### config.mk
export PLATFORM = ihp-sg13g2
export DESIGN_NAME = game_controller
export DESIGN_NICKNAME = d
export VERILOG_FILES = /design/src/rtl/game_controller.sv
export SDC_FILE = /design/constraint.sdc
export NUM_CORES = 1
export LEC_CHECK = 0
export BUFFER_PORTS_ARGS = -buffer_cell sg13g2_buf_1
export CAP_MARGIN = 25
export CORE_AREA = 18 18 81 84
export CTS_CLUSTER_SIZE = 7
export DETAILED_ROUTE_END_ITERATION = 10
export DIE_AREA = 0 0 99 102
export HOLD_SLACK_MARGIN = 0.05
export PLACE_DENSITY = 0.39
export SETUP_SLACK_MARGIN = 0.5
export SLEW_MARGIN = 30
export SYNTH_ARGS = -nofsm -noshare
export SYNTH_HDL_FRONTEND = slang
export SYNTH_SLANG_ARGS = --single-unit
### constraint.sdc
create_clock -name clock_50 -period 0.8 [get_ports clock_50]
set_input_delay 0 -clock clock_50 [delete_from_list [all_inputs] [get_ports clock_50]]
set_output_delay 0 -clock clock_50 [all_outputs]
set_load 0.02 [all_outputs]
### src/rtl/game_controller.sv
// Control FSM for the reaction/memory game: conditions the enter key into a
// one-cycle press and sequences the datapath through setup, playback, entry and result.
module game_controller #(
    parameter int SYNC_STAGES = 2
) (
    input  logic       clock_50,
    input  logic       R,
    input  logic       enter_n,
    input  logic       end_fpga,
    input  logic       end_user,
    input  logic       end_time,
    input  logic       win,
    input  logic       match,
    output logic       r1,
    output logic       r2,
    output logic       e1,
    output logic       e2,
    output logic       e3,
    output logic       e4,
    output logic       sel,
    output logic [2:0] state
);

    typedef enum logic [2:0] {
        INIT       = 3'd0,
        SETUP      = 3'd1,
        PLAY_FPGA  = 3'd2,
        PLAY_USER  = 3'd3,
        CHECK      = 3'd4,
        NEXT_ROUND = 3'd5,
        RESULT     = 3'd6
    } state_t;

    logic [SYNC_STAGES-1:0] sync_q;
    logic                   sync_prev_q;
    logic                   press_q;
    logic [2:0]             state_q;
    state_t                 cur_state;
    state_t                 next_state;

    // Registered falling-edge detect keeps press one cycle wide however long the key is held
    always_ff @(posedge clock_50 or posedge R) begin
        if (R) begin
            sync_q      <= '1;
            sync_prev_q <= 1'b1;
            press_q     <= 1'b0;
        end else begin
            sync_q      <= {sync_q[SYNC_STAGES-2:0], enter_n};
            sync_prev_q <= sync_q[SYNC_STAGES-1];
            press_q     <= sync_prev_q & ~sync_q[SYNC_STAGES-1];
        end
    end

    always_ff @(posedge clock_50 or posedge R) begin
        if (R) begin
            state_q <= INIT;
        end else begin
            state_q <= next_state;
        end
    end

    // Raw register is cast so the unused code 7 falls into the default recovery arm
    assign cur_state = state_t'(state_q);
    assign state     = state_q;

    always_comb begin
        next_state = INIT;
        r1  = 1'b0;
        r2  = 1'b0;
        e1  = 1'b0;
        e2  = 1'b0;
        e3  = 1'b0;
        e4  = 1'b0;
        sel = 1'b0;
        case (cur_state)
            INIT: begin
                r1         = 1'b1;
                r2         = 1'b1;
                next_state = SETUP;
            end
            SETUP: begin
                e1         = 1'b1;
                next_state = press_q ? PLAY_FPGA : SETUP;
            end
            PLAY_FPGA: begin
                e3         = 1'b1;
                r2         = 1'b1;
                next_state = end_fpga ? PLAY_USER : PLAY_FPGA;
            end
            PLAY_USER: begin
                e2 = 1'b1;
                e4 = 1'b1;
                if (end_time) begin
                    next_state = RESULT;
                end else if (end_user) begin
                    next_state = CHECK;
                end else begin
                    next_state = PLAY_USER;
                end
            end
            CHECK: begin
                // A mismatch ends the game even on the final round
                if (!match || win) begin
                    next_state = RESULT;
                end else begin
                    next_state = NEXT_ROUND;
                end
            end
            NEXT_ROUND: begin
                r2         = 1'b1;
                next_state = PLAY_FPGA;
            end
            RESULT: begin
                sel        = 1'b1;
                next_state = press_q ? INIT : RESULT;
            end
            default: begin
                next_state = INIT;
            end
        endcase
    end

endmodule
==> impl_results.md, run 1 <==
* Initial antenna violation count at 0
* Measured slew at the worst slew-check pin at 0.1896 ns
* Final period util at 0.8844
* Die height at 102 um
* Share of cells above drive strength 1 at 0.4722
* Final #Nets at 81
* Peak supply drop at 10.59 mV
* Area leader, netlist: dfrbpq_1
* # Taps at 0
* Startpoint types: flip-flop
* Critical path cell sequence: nor2b_2, nand2_2, buf_1, o21ai_1
* P_leak at 189.3 nW
* Crit path DAT at 0.73 ns
* FP Rows at 17
* Pins over their fanout limit at 0
* Worst slew margin at 0.9244
* First-pass GRT wire length at 2.368 mm
* Reported max-cap violation count at 0
* H-Tree Level Count at 1
* Crit-path max FO at 4
* Die area at 0.01010 mm^2
* CTS max path bufs at 2
* HPWL Detailed at 1.083 mm
* CTS tree: done
* Min-delay worst type: input port to flip-flop
* Critical Path RT at 0.82 ns
* CP Class: flip-flop to flip-flop
* Clk sinks at 7
* Antenna Cells at 0
* Status: complete, but fails checks
* Avg Vias per Cell at 4.667
* Fin. Hold Viols at 1
* Iter 0 DRT Violations at 12
* WHS at -0.05034 ns
* CP peak stage delay at 0.22 ns
* CTS Buf Count at 3
* Clock latency on the worst-skew pair at 0.15 ns
* Flop and latch count out of synthesis at 7
* Post-Route WL at 1.542 mm
* Via Count at 336
* Root buf cell: buf_2
* ANT nets after route at 0
* Synth unique cells at 19
* Final setup skew at 0.003632 ns
* Failing checks: hold timing
* Synth warnings at 1
* Die W at 99 um
* Setup TNS at 0 ns
* Synth cell count leaders: 7 x dfrbpq_1, 7 x o21ai_1, 4 x inv_1, 4 x nor2_1, 3 x nor3_1
* Post-synthesis cell area at 678.6 um^2
* CORE AREA at 0.004010 mm^2
* Min Tclk post-route at 0.7076 ns
* Dominant synthesized flop cell: dfrbpq_1
* Count of pins over their slew limit at 0
* Final setup fails at 0
* Syn Area/Cell at 16.16 um^2
* Power per Cell Area at 1832 mW/mm^2
* Register area share after synthesis at 0.5054
* Area growth syn-to-layout at 61.23%
* Clock transition at the registers of the reported paths at 0.05 ns
* Slowest-stage cell, CP: dfrbpq_2
* Io pins at 18
* Starting density of the core at 0.1692
* Global placer's final weighted congestion at 0.4673
* Crit end category: flip-flop
* Drt pass-1 iters at 4
* Largest net degree at the start of global routing at 8
* Cells after Synth at 42
* RSZ-0062 raised after global routing: yes
* Vias in the first global route at 382
* Dominant cells by area after synthesis: dfrbpq_1 51%, o21ai_1 9.4%, buf_8 7.0%
* Synth Net Count at 50
* Fin cells at 72
* Buffers added on ports at 17
* Area fraction of the dominant cell type after synthesis at 0.5054
* DRC violations left at 0
* Fmax achieved at 1413 MHz
* Placed Instances at 60
* Gr ovfl total at 0
* Routed len/inst at 21.42 um
* All-layer global routing usage at 0.02315
[timing repair]
item,4_1_cts,5_1_grt
pin swaps,2,1
setup buffers,7,1
setup endpoints to repair,14,15
resized for setup,20,9
endpoints found under the hold margin,1,1
[stage by stage]
stage               setup slack, ns  area [um^2]  utilization  hold WS [ns]  total power, mW
detailed placement           0.1252        787.5       0.1964        0.1084            1.265
floorplan                    0.1249        689.5            -       0.05084            1.140
CTS                          0.1100         1018       0.2538      -0.05637            1.846
finish                      0.09245         1094       0.2729      -0.05034            2.005
global route                0.03855         1094       0.2729      -0.04957            2.112
global placement             0.1350        787.5       0.1964        0.1069            1.272
[cell usage in the layout, fill, tap and decap left out, drive strengths merged]
| master | instances |
|---|---|
| a21oi | 2 |
| a22oi | 2 |
| and2 | 1 |
| buf | 32 |
| dfrbpq | 7 |
| inv | 7 |
| nand2 | 2 |
| nand2b | 1 |
| nand3 | 1 |
| nor2 | 4 |
| nor2b | 3 |
| nor3 | 3 |
| o21ai | 7 |
[worst max-delay path, delay by kind of cell (launching register included)]
family / cells / cell delay (ns)
buffers and inverters: 1 / 0.08
AO/OA/AOI/OAI: 1 / 0.07
AND/OR/NAND/NOR: 2 / 0.21
flip-flops: 1 / 0.22
[registers in the layout, indices dropped and copies added (netlist names)]
name         cells
press_q          1
state            3
sync_prev_q      1
sync_q           2
[final timing paths]
kind                            startpoint  cells past startpoint         to  slack (ns)
worst max-delay path              state[0]                      4   state[2]        0.09
worst min-delay path               enter_n                      2  sync_q[0]       -0.05
worst max register to register    state[0]                      4   state[2]        0.09
worst min register to register   sync_q[0]                      0  sync_q[1]        0.20
max in group asynchronous                R                      2    press_q        0.58
min in group asynchronous                R                      2   state[1]        0.20
[power by group]
part | switching (mW) | internal [mW]
Clock | 0.0785 | 0.0777
Sequential | 0.0621 | 0.587
Combinational | 0.506 | 0.693
Total | 0.646 | 1.36
[logic make-up (layout without fill, tap and decap cells)]
kind of cell,Yosys count,after routing,share of synthesized area
flops,7,7,0.5054
simple gates,15,15,0.1952
buf+inv,9,39,0.1391
compound gates,11,11,0.1603
[layout make-up]
class                      instances  area (um^2)
clock buffer                       3        27.22
clock inverter                     1        5.443
fill                             284         2916
inverter                           6        43.55
multi-input combinational         26        266.7
sequential                         7        348.4
timing repair buffer              29        402.8
[routing by layer]
| metal | global-route usage | wire length [um] |
|---|---|---|
| Metal4 | 0 | 6 |
| Metal5 | 0 | 0 |
| Metal3 | 0.03716 | 575 |
| Metal2 | 0.05736 | 960 |
No activity file was read; power rests on OpenSTA's default activity.
==> run 2, diff against run 1 <==
--- a/config.mk
+++ b/config.mk
@@ -13,7 +13,6 @@
 export DIE_AREA = 0 0 99 102
 export HOLD_SLACK_MARGIN = 0.05
 export PLACE_DENSITY = 0.39
-export SETUP_SLACK_MARGIN = 0.5
 export SLEW_MARGIN = 30
 export SYNTH_ARGS = -nofsm -noshare
 export SYNTH_HDL_FRONTEND = slang
==> impl_results.md, run 2 (synthesis results as in run 1) <==
* Status: finished clean
* Clock latency on the worst-skew pair at 0.15 ns
* Die height at 102 um
* Final setup skew at 0.005421 ns
* Min Tclk post-route at 0.7312 ns
* Pins over their fanout limit at 0
* FP Rows at 17
* Crit path DAT at 0.73 ns
* Fin area at 883.6 um^2
* Gr ovfl total at 0
* H-Tree Level Count at 1
* Peak supply drop at 4.593 mV
* Worst r2r path cells at 4
* Root buf cell: buf_2
* Avg Vias per Cell at 4.871
* Vias in the first global route at 342
* Measured slew at the worst slew-check pin at 0.1857 ns
* CORE AREA at 0.004010 mm^2
* Startpoint types: flip-flop
* WHS at 0.08812 ns
* Count of pins over their slew limit at 0
* RSZ-0062 raised after global routing: no
* Worst slew margin at 0.9259
* Power per Cell Area at 1683 mW/mm^2
* Drt pass-1 iters at 4
* Fmax achieved at 1368 MHz
* Largest net degree at the start of global routing at 9
* R2R Setup Slk at 0.09 ns
* ANT nets after route at 0
* Final #Nets at 79
* Die area at 0.01010 mm^2
* CP peak stage delay at 0.22 ns
* Power Total at 1.487 mW
* Final period util at 0.9139
* Crit path depth at 4
* Crit end category: primary output
* All-layer global routing usage at 0.02190
* CTS max path bufs at 2
* Die W at 99 um
* Final setup margin at 0.06885 ns
* CP Class: flip-flop to primary output
* Critical Path RT at 0.80 ns
* Clock transition at the registers of the reported paths at 0.05 ns
* Post-Route WL at 1.383 mm
* Via Count at 341
* Reported max-cap violation count at 0
* Max reg flops at 3
* Worst path bufs/invs at 3
* Pre-CTS setup slack at 0.1026 ns
* Antenna Cells at 0
* Setup TNS at 0 ns
* Io pins at 18
* Hold path depth at 3
* Share of cells above drive strength 1 at 0.1714
* Initial antenna violation count at 0
* Critical path cell sequence: inv_4, buf_8, nor3_1, buf_1
* Starting density of the core at 0.1692
* HPWL Detailed at 1.128 mm
* Placed cell area at 783.8 um^2
* Buffers added on ports at 17
* Most common cell after layout, fill and taps aside: buf_1
* Slowest-stage cell, CP: dfrbpq_2
* Most frequent cells in the layout: 24 x buf_1, 7 x o21ai_1, 5 x inv_1, 5 x dfrbpq_1
* Fin. Hold Viols at 0
* P_leak at 195.1 nW
* Routed len/inst at 19.76 um
* Final setup fails at 0
* DRC violations left at 0
* Crit-path max FO at 6
* First-pass GRT wire length at 2.275 mm
* Global placer's final weighted congestion at 0.4595
* # Taps at 0
* CTS tree: done
* Clk sinks at 7
* CTS Buf Count at 3
* Layout fillers at 303
* Iter 0 DRT Violations at 12
* Crit-path leading delay family: buffers and inverters
* Area growth syn-to-layout at 30.21%
* Min-delay worst type: input port to flip-flop
## run 2: area by class of cell
class                      count  area [um^2]  share of cell area
clock inverter                 1        5.443            0.006160
sequential                     7        346.6              0.3922
clock buffer                   3        27.22             0.03080
multi-input combinational     26        241.3              0.2731
inverter                       6        39.92             0.04517
timing repair buffer          27        223.2              0.2526
## run 2: what timing repair did
action	4_1_cts	5_1_grt
endpoints found under the setup margin	3	4
gates cloned	0	0
gates resized for setup	3	2
setup buffers	0	4
hold buffers	1	0
hold endpoints to repair	1	0
## run 2: power breakdown
group | total [mW] | internal (mW) | switching [mW]
logic | 0.706 | 0.286 | 0.420
clock network | 0.156 | 0.0777 | 0.0778
registers | 0.625 | 0.582 | 0.0434
## run 2: routing by layer
| layer | track usage | routed length (um) |
|---|---|---|
| Metal2 | 0.05360 | 804 |
| Metal5 | 0 | 0 |
| Metal3 | 0.03567 | 568 |
| Metal4 | 0 | 9 |
## run 2: worst paths after layout
| kind | start | end |
|---|---|---|
| max | state[1] | sel |
| min | end_fpga | state[0] |
| max reg2reg | state[2] | state[1] |
| min reg2reg | sync_q[0] | sync_q[1] |
| max in group asynchronous | R | state[0] |
| min in group asynchronous | R | state[1] |
## run 2: worst reg2reg max path, stage by stage, from the launching register on
cell and delay (ns):
dfrbpq_2 0.20, buf_1 0.12, buf_1 0.10, o21ai_1 0.07, o21ai_1 0.09
## run 2: stage by stage
stage	utilization	instances
global placement	0.1955	61
floorplan	-	42
CTS	0.2091	66
global route	0.2204	70
finish	0.2204	70
detailed placement	0.1955	61
==> run 3, diff against run 2 <==
--- a/config.mk
+++ b/config.mk
@@ -5,9 +5,10 @@
 export SDC_FILE = /design/constraint.sdc
 export NUM_CORES = 1
 export LEC_CHECK = 0
-export BUFFER_PORTS_ARGS = -buffer_cell sg13g2_buf_1
+export BUFFER_PORTS_ARGS = -buffer_cell sg13g2_buf_2
 export CAP_MARGIN = 25
 export CORE_AREA = 18 18 81 84
+export CTS_CLUSTER_DIAMETER = 40
 export CTS_CLUSTER_SIZE = 7
 export DETAILED_ROUTE_END_ITERATION = 10
 export DIE_AREA = 0 0 99 102
==> impl_results.md, run 3 (synthesis results as in run 1) <==
* Status: finished clean
* CTS Buf Count at 3
* CTS max path bufs at 2
* Hold path endpoint: state[0]
* Vias in the first global route at 347
* Global placer's final weighted congestion at 0.4570
* P_leak at 193.2 nW
* Worst r2r path cells at 5
* Hold path start: end_fpga
* Fin area at 996.1 um^2
* Power share of the combinational group at 0.546
* Iter 0 DRT Violations at 6
* HPWL Detailed at 1.106 mm
* Drt pass-1 iters at 4
* Sequential share of power at 0.364
* Peak supply drop at 7.111 mV
* Clk sinks at 7
* R2R Path Start: state[0]
* DRC violations left at 0
* H-Tree Level Count at 1
* Power Total at 1.706 mW
* Max reg flops at 3
* FP Rows at 17
* Worst slew margin at 0.9261
* Clock power share at 0.090
* Clock transition at the registers of the reported paths at 0.04 ns
* Die W at 99 um
* Measured slew at the worst slew-check pin at 0.1853 ns
* Final period util at 0.9341
* Most common cell after layout, fill and taps aside: buf_2
* Most frequent cells in the layout: 21 x buf_2, 7 x o21ai_1, 5 x inv_1, 5 x buf_8, 5 x buf_1
* Slowest-stage cell, CP: dfrbpq_2
* Worst path bufs/invs at 3
* Min-delay worst type: input port to flip-flop
* Min Tclk post-route at 0.7473 ns
* CORE AREA at 0.004010 mm^2
* Fin cells at 72
* ANT nets after route at 0
* Routed len/inst at 20.17 um
* Internal power at 1.135 mW
* All-layer global routing usage at 0.02180
* Placed Instances at 61
* Share of cells above drive strength 1 at 0.4722
* Reported max-cap violation count at 0
* CTS tree: done
* Starting density of the core at 0.1692
* Clock latency on the worst-skew pair at 0.15 ns
* CP Class: flip-flop to primary output
* Placed cell area at 831.0 um^2
* Pins over their fanout limit at 0
* Switching power at 0.5709 mW
* Count of pins over their slew limit at 0
* CP peak stage delay at 0.19 ns
* R2R Setup Slk at 0.08 ns
* Setup TNS at 0 ns
* Final setup skew at 0.0001733 ns
* Area growth syn-to-layout at 46.79%
* First-pass GRT wire length at 2.232 mm
* R2R Path End: state[0]
* Crit-path max FO at 6
* Largest net degree at the start of global routing at 9
* Fmax achieved at 1338 MHz
* Post-Route WL at 1.452 mm
* Gr ovfl total at 0
* Startpoint types: flip-flop
* Switching part of the total at 0.3345
* Antenna Cells at 0
* Crit path DAT at 0.75 ns
* Root buf cell: buf_2
* Initial antenna violation count at 0
* Critical path cell sequence: buf_8, buf_2, nor3_1, buf_2
* Crit end category: primary output
* Final setup fails at 0
* Die height at 102 um
* Top cell by count, worst path: buf_2
* Avg Vias per Cell at 4.569
* Buffers added on ports at 17
* Crit-path leading delay family: buffers and inverters
* # Taps at 0
* Hold path depth at 3
* Io pins at 18
* Final #Nets at 81
* Critical Path RT at 0.80 ns
* Power per Cell Area at 1713 mW/mm^2
* Fin. Hold Viols at 0
* Die area at 0.01010 mm^2
* Via Count at 329
run 3: changes by cell type in the layout (fill, tap and decap cells not counted), sizes merged:
cell / change
buf: +2
run 3: through the flow:
step,hold WS [ns],setup slack [ns],util
after floorplan,0.05084,0.05033,-
after global placement,0.1098,0.1061,0.2072
after CTS,0.06958,0.0001281,0.2299
after global routing,0.08055,-0.02814,0.2484
after detailed placement,0.1100,0.05059,0.2072
final,0.07494,0.05273,0.2484
run 3: how the worst max path moves through the flow:
stage	startpoint	to	slack, ns	cells after the start
after CTS	state[2]	r2	0.0001	5
after global routing	state[1]	r2	-0.03	5
final	state[2]	r1	0.05	4
after floorplan	state[0]	state[0]	0.05	5
after detailed placement	state[0]	r2	0.05	5
after global placement	state[0]	r2	0.11	5
run 3: tightest hold or removal path, stage by stage:
cell,delay (ns)
buf_2,0.06
a22oi_1,0.08
o21ai_1,0.06
run 3: power by group through the flow:
| stage | registers, mW | logic [mW] | clock network, mW |
|---|---|---|---|
| final | 0.622 | 0.932 | 0.153 |
| after global routing | 0.627 | 1.01 | 0.183 |
| after CTS | 0.614 | 0.808 | 0.159 |
| after detailed placement | 0.629 | 0.704 | 0 |
| after global placement | 0.629 | 0.707 | 0 |
| after floorplan | 0.668 | 0.448 | 0 |
run 3: area by class of cell:
class	instances	area, um^2
inverters	6	39.92
fillers	290	3014
clock buffers	3	27.22
flip-flops and latches	7	348.4
clock inverters	1	5.443
repair buffers	29	333.9
multi-input cells	26	241.3
run 3: metal layers:
metal   part of all wire  wire length (um)  track usage
Metal3              0.38               559      0.03382
Metal2              0.61               892      0.05548
Metal5                 0                 0            0
Metal4                 0                 0            0
run 3: repair_timing:
action,in CTS,in global routing
pin swaps,0,1
endpoints found under the hold margin,1,0
setup endpoints to repair,3,1
hold buffers,1,0
setup buffers,2,4
gates resized for setup,6,6
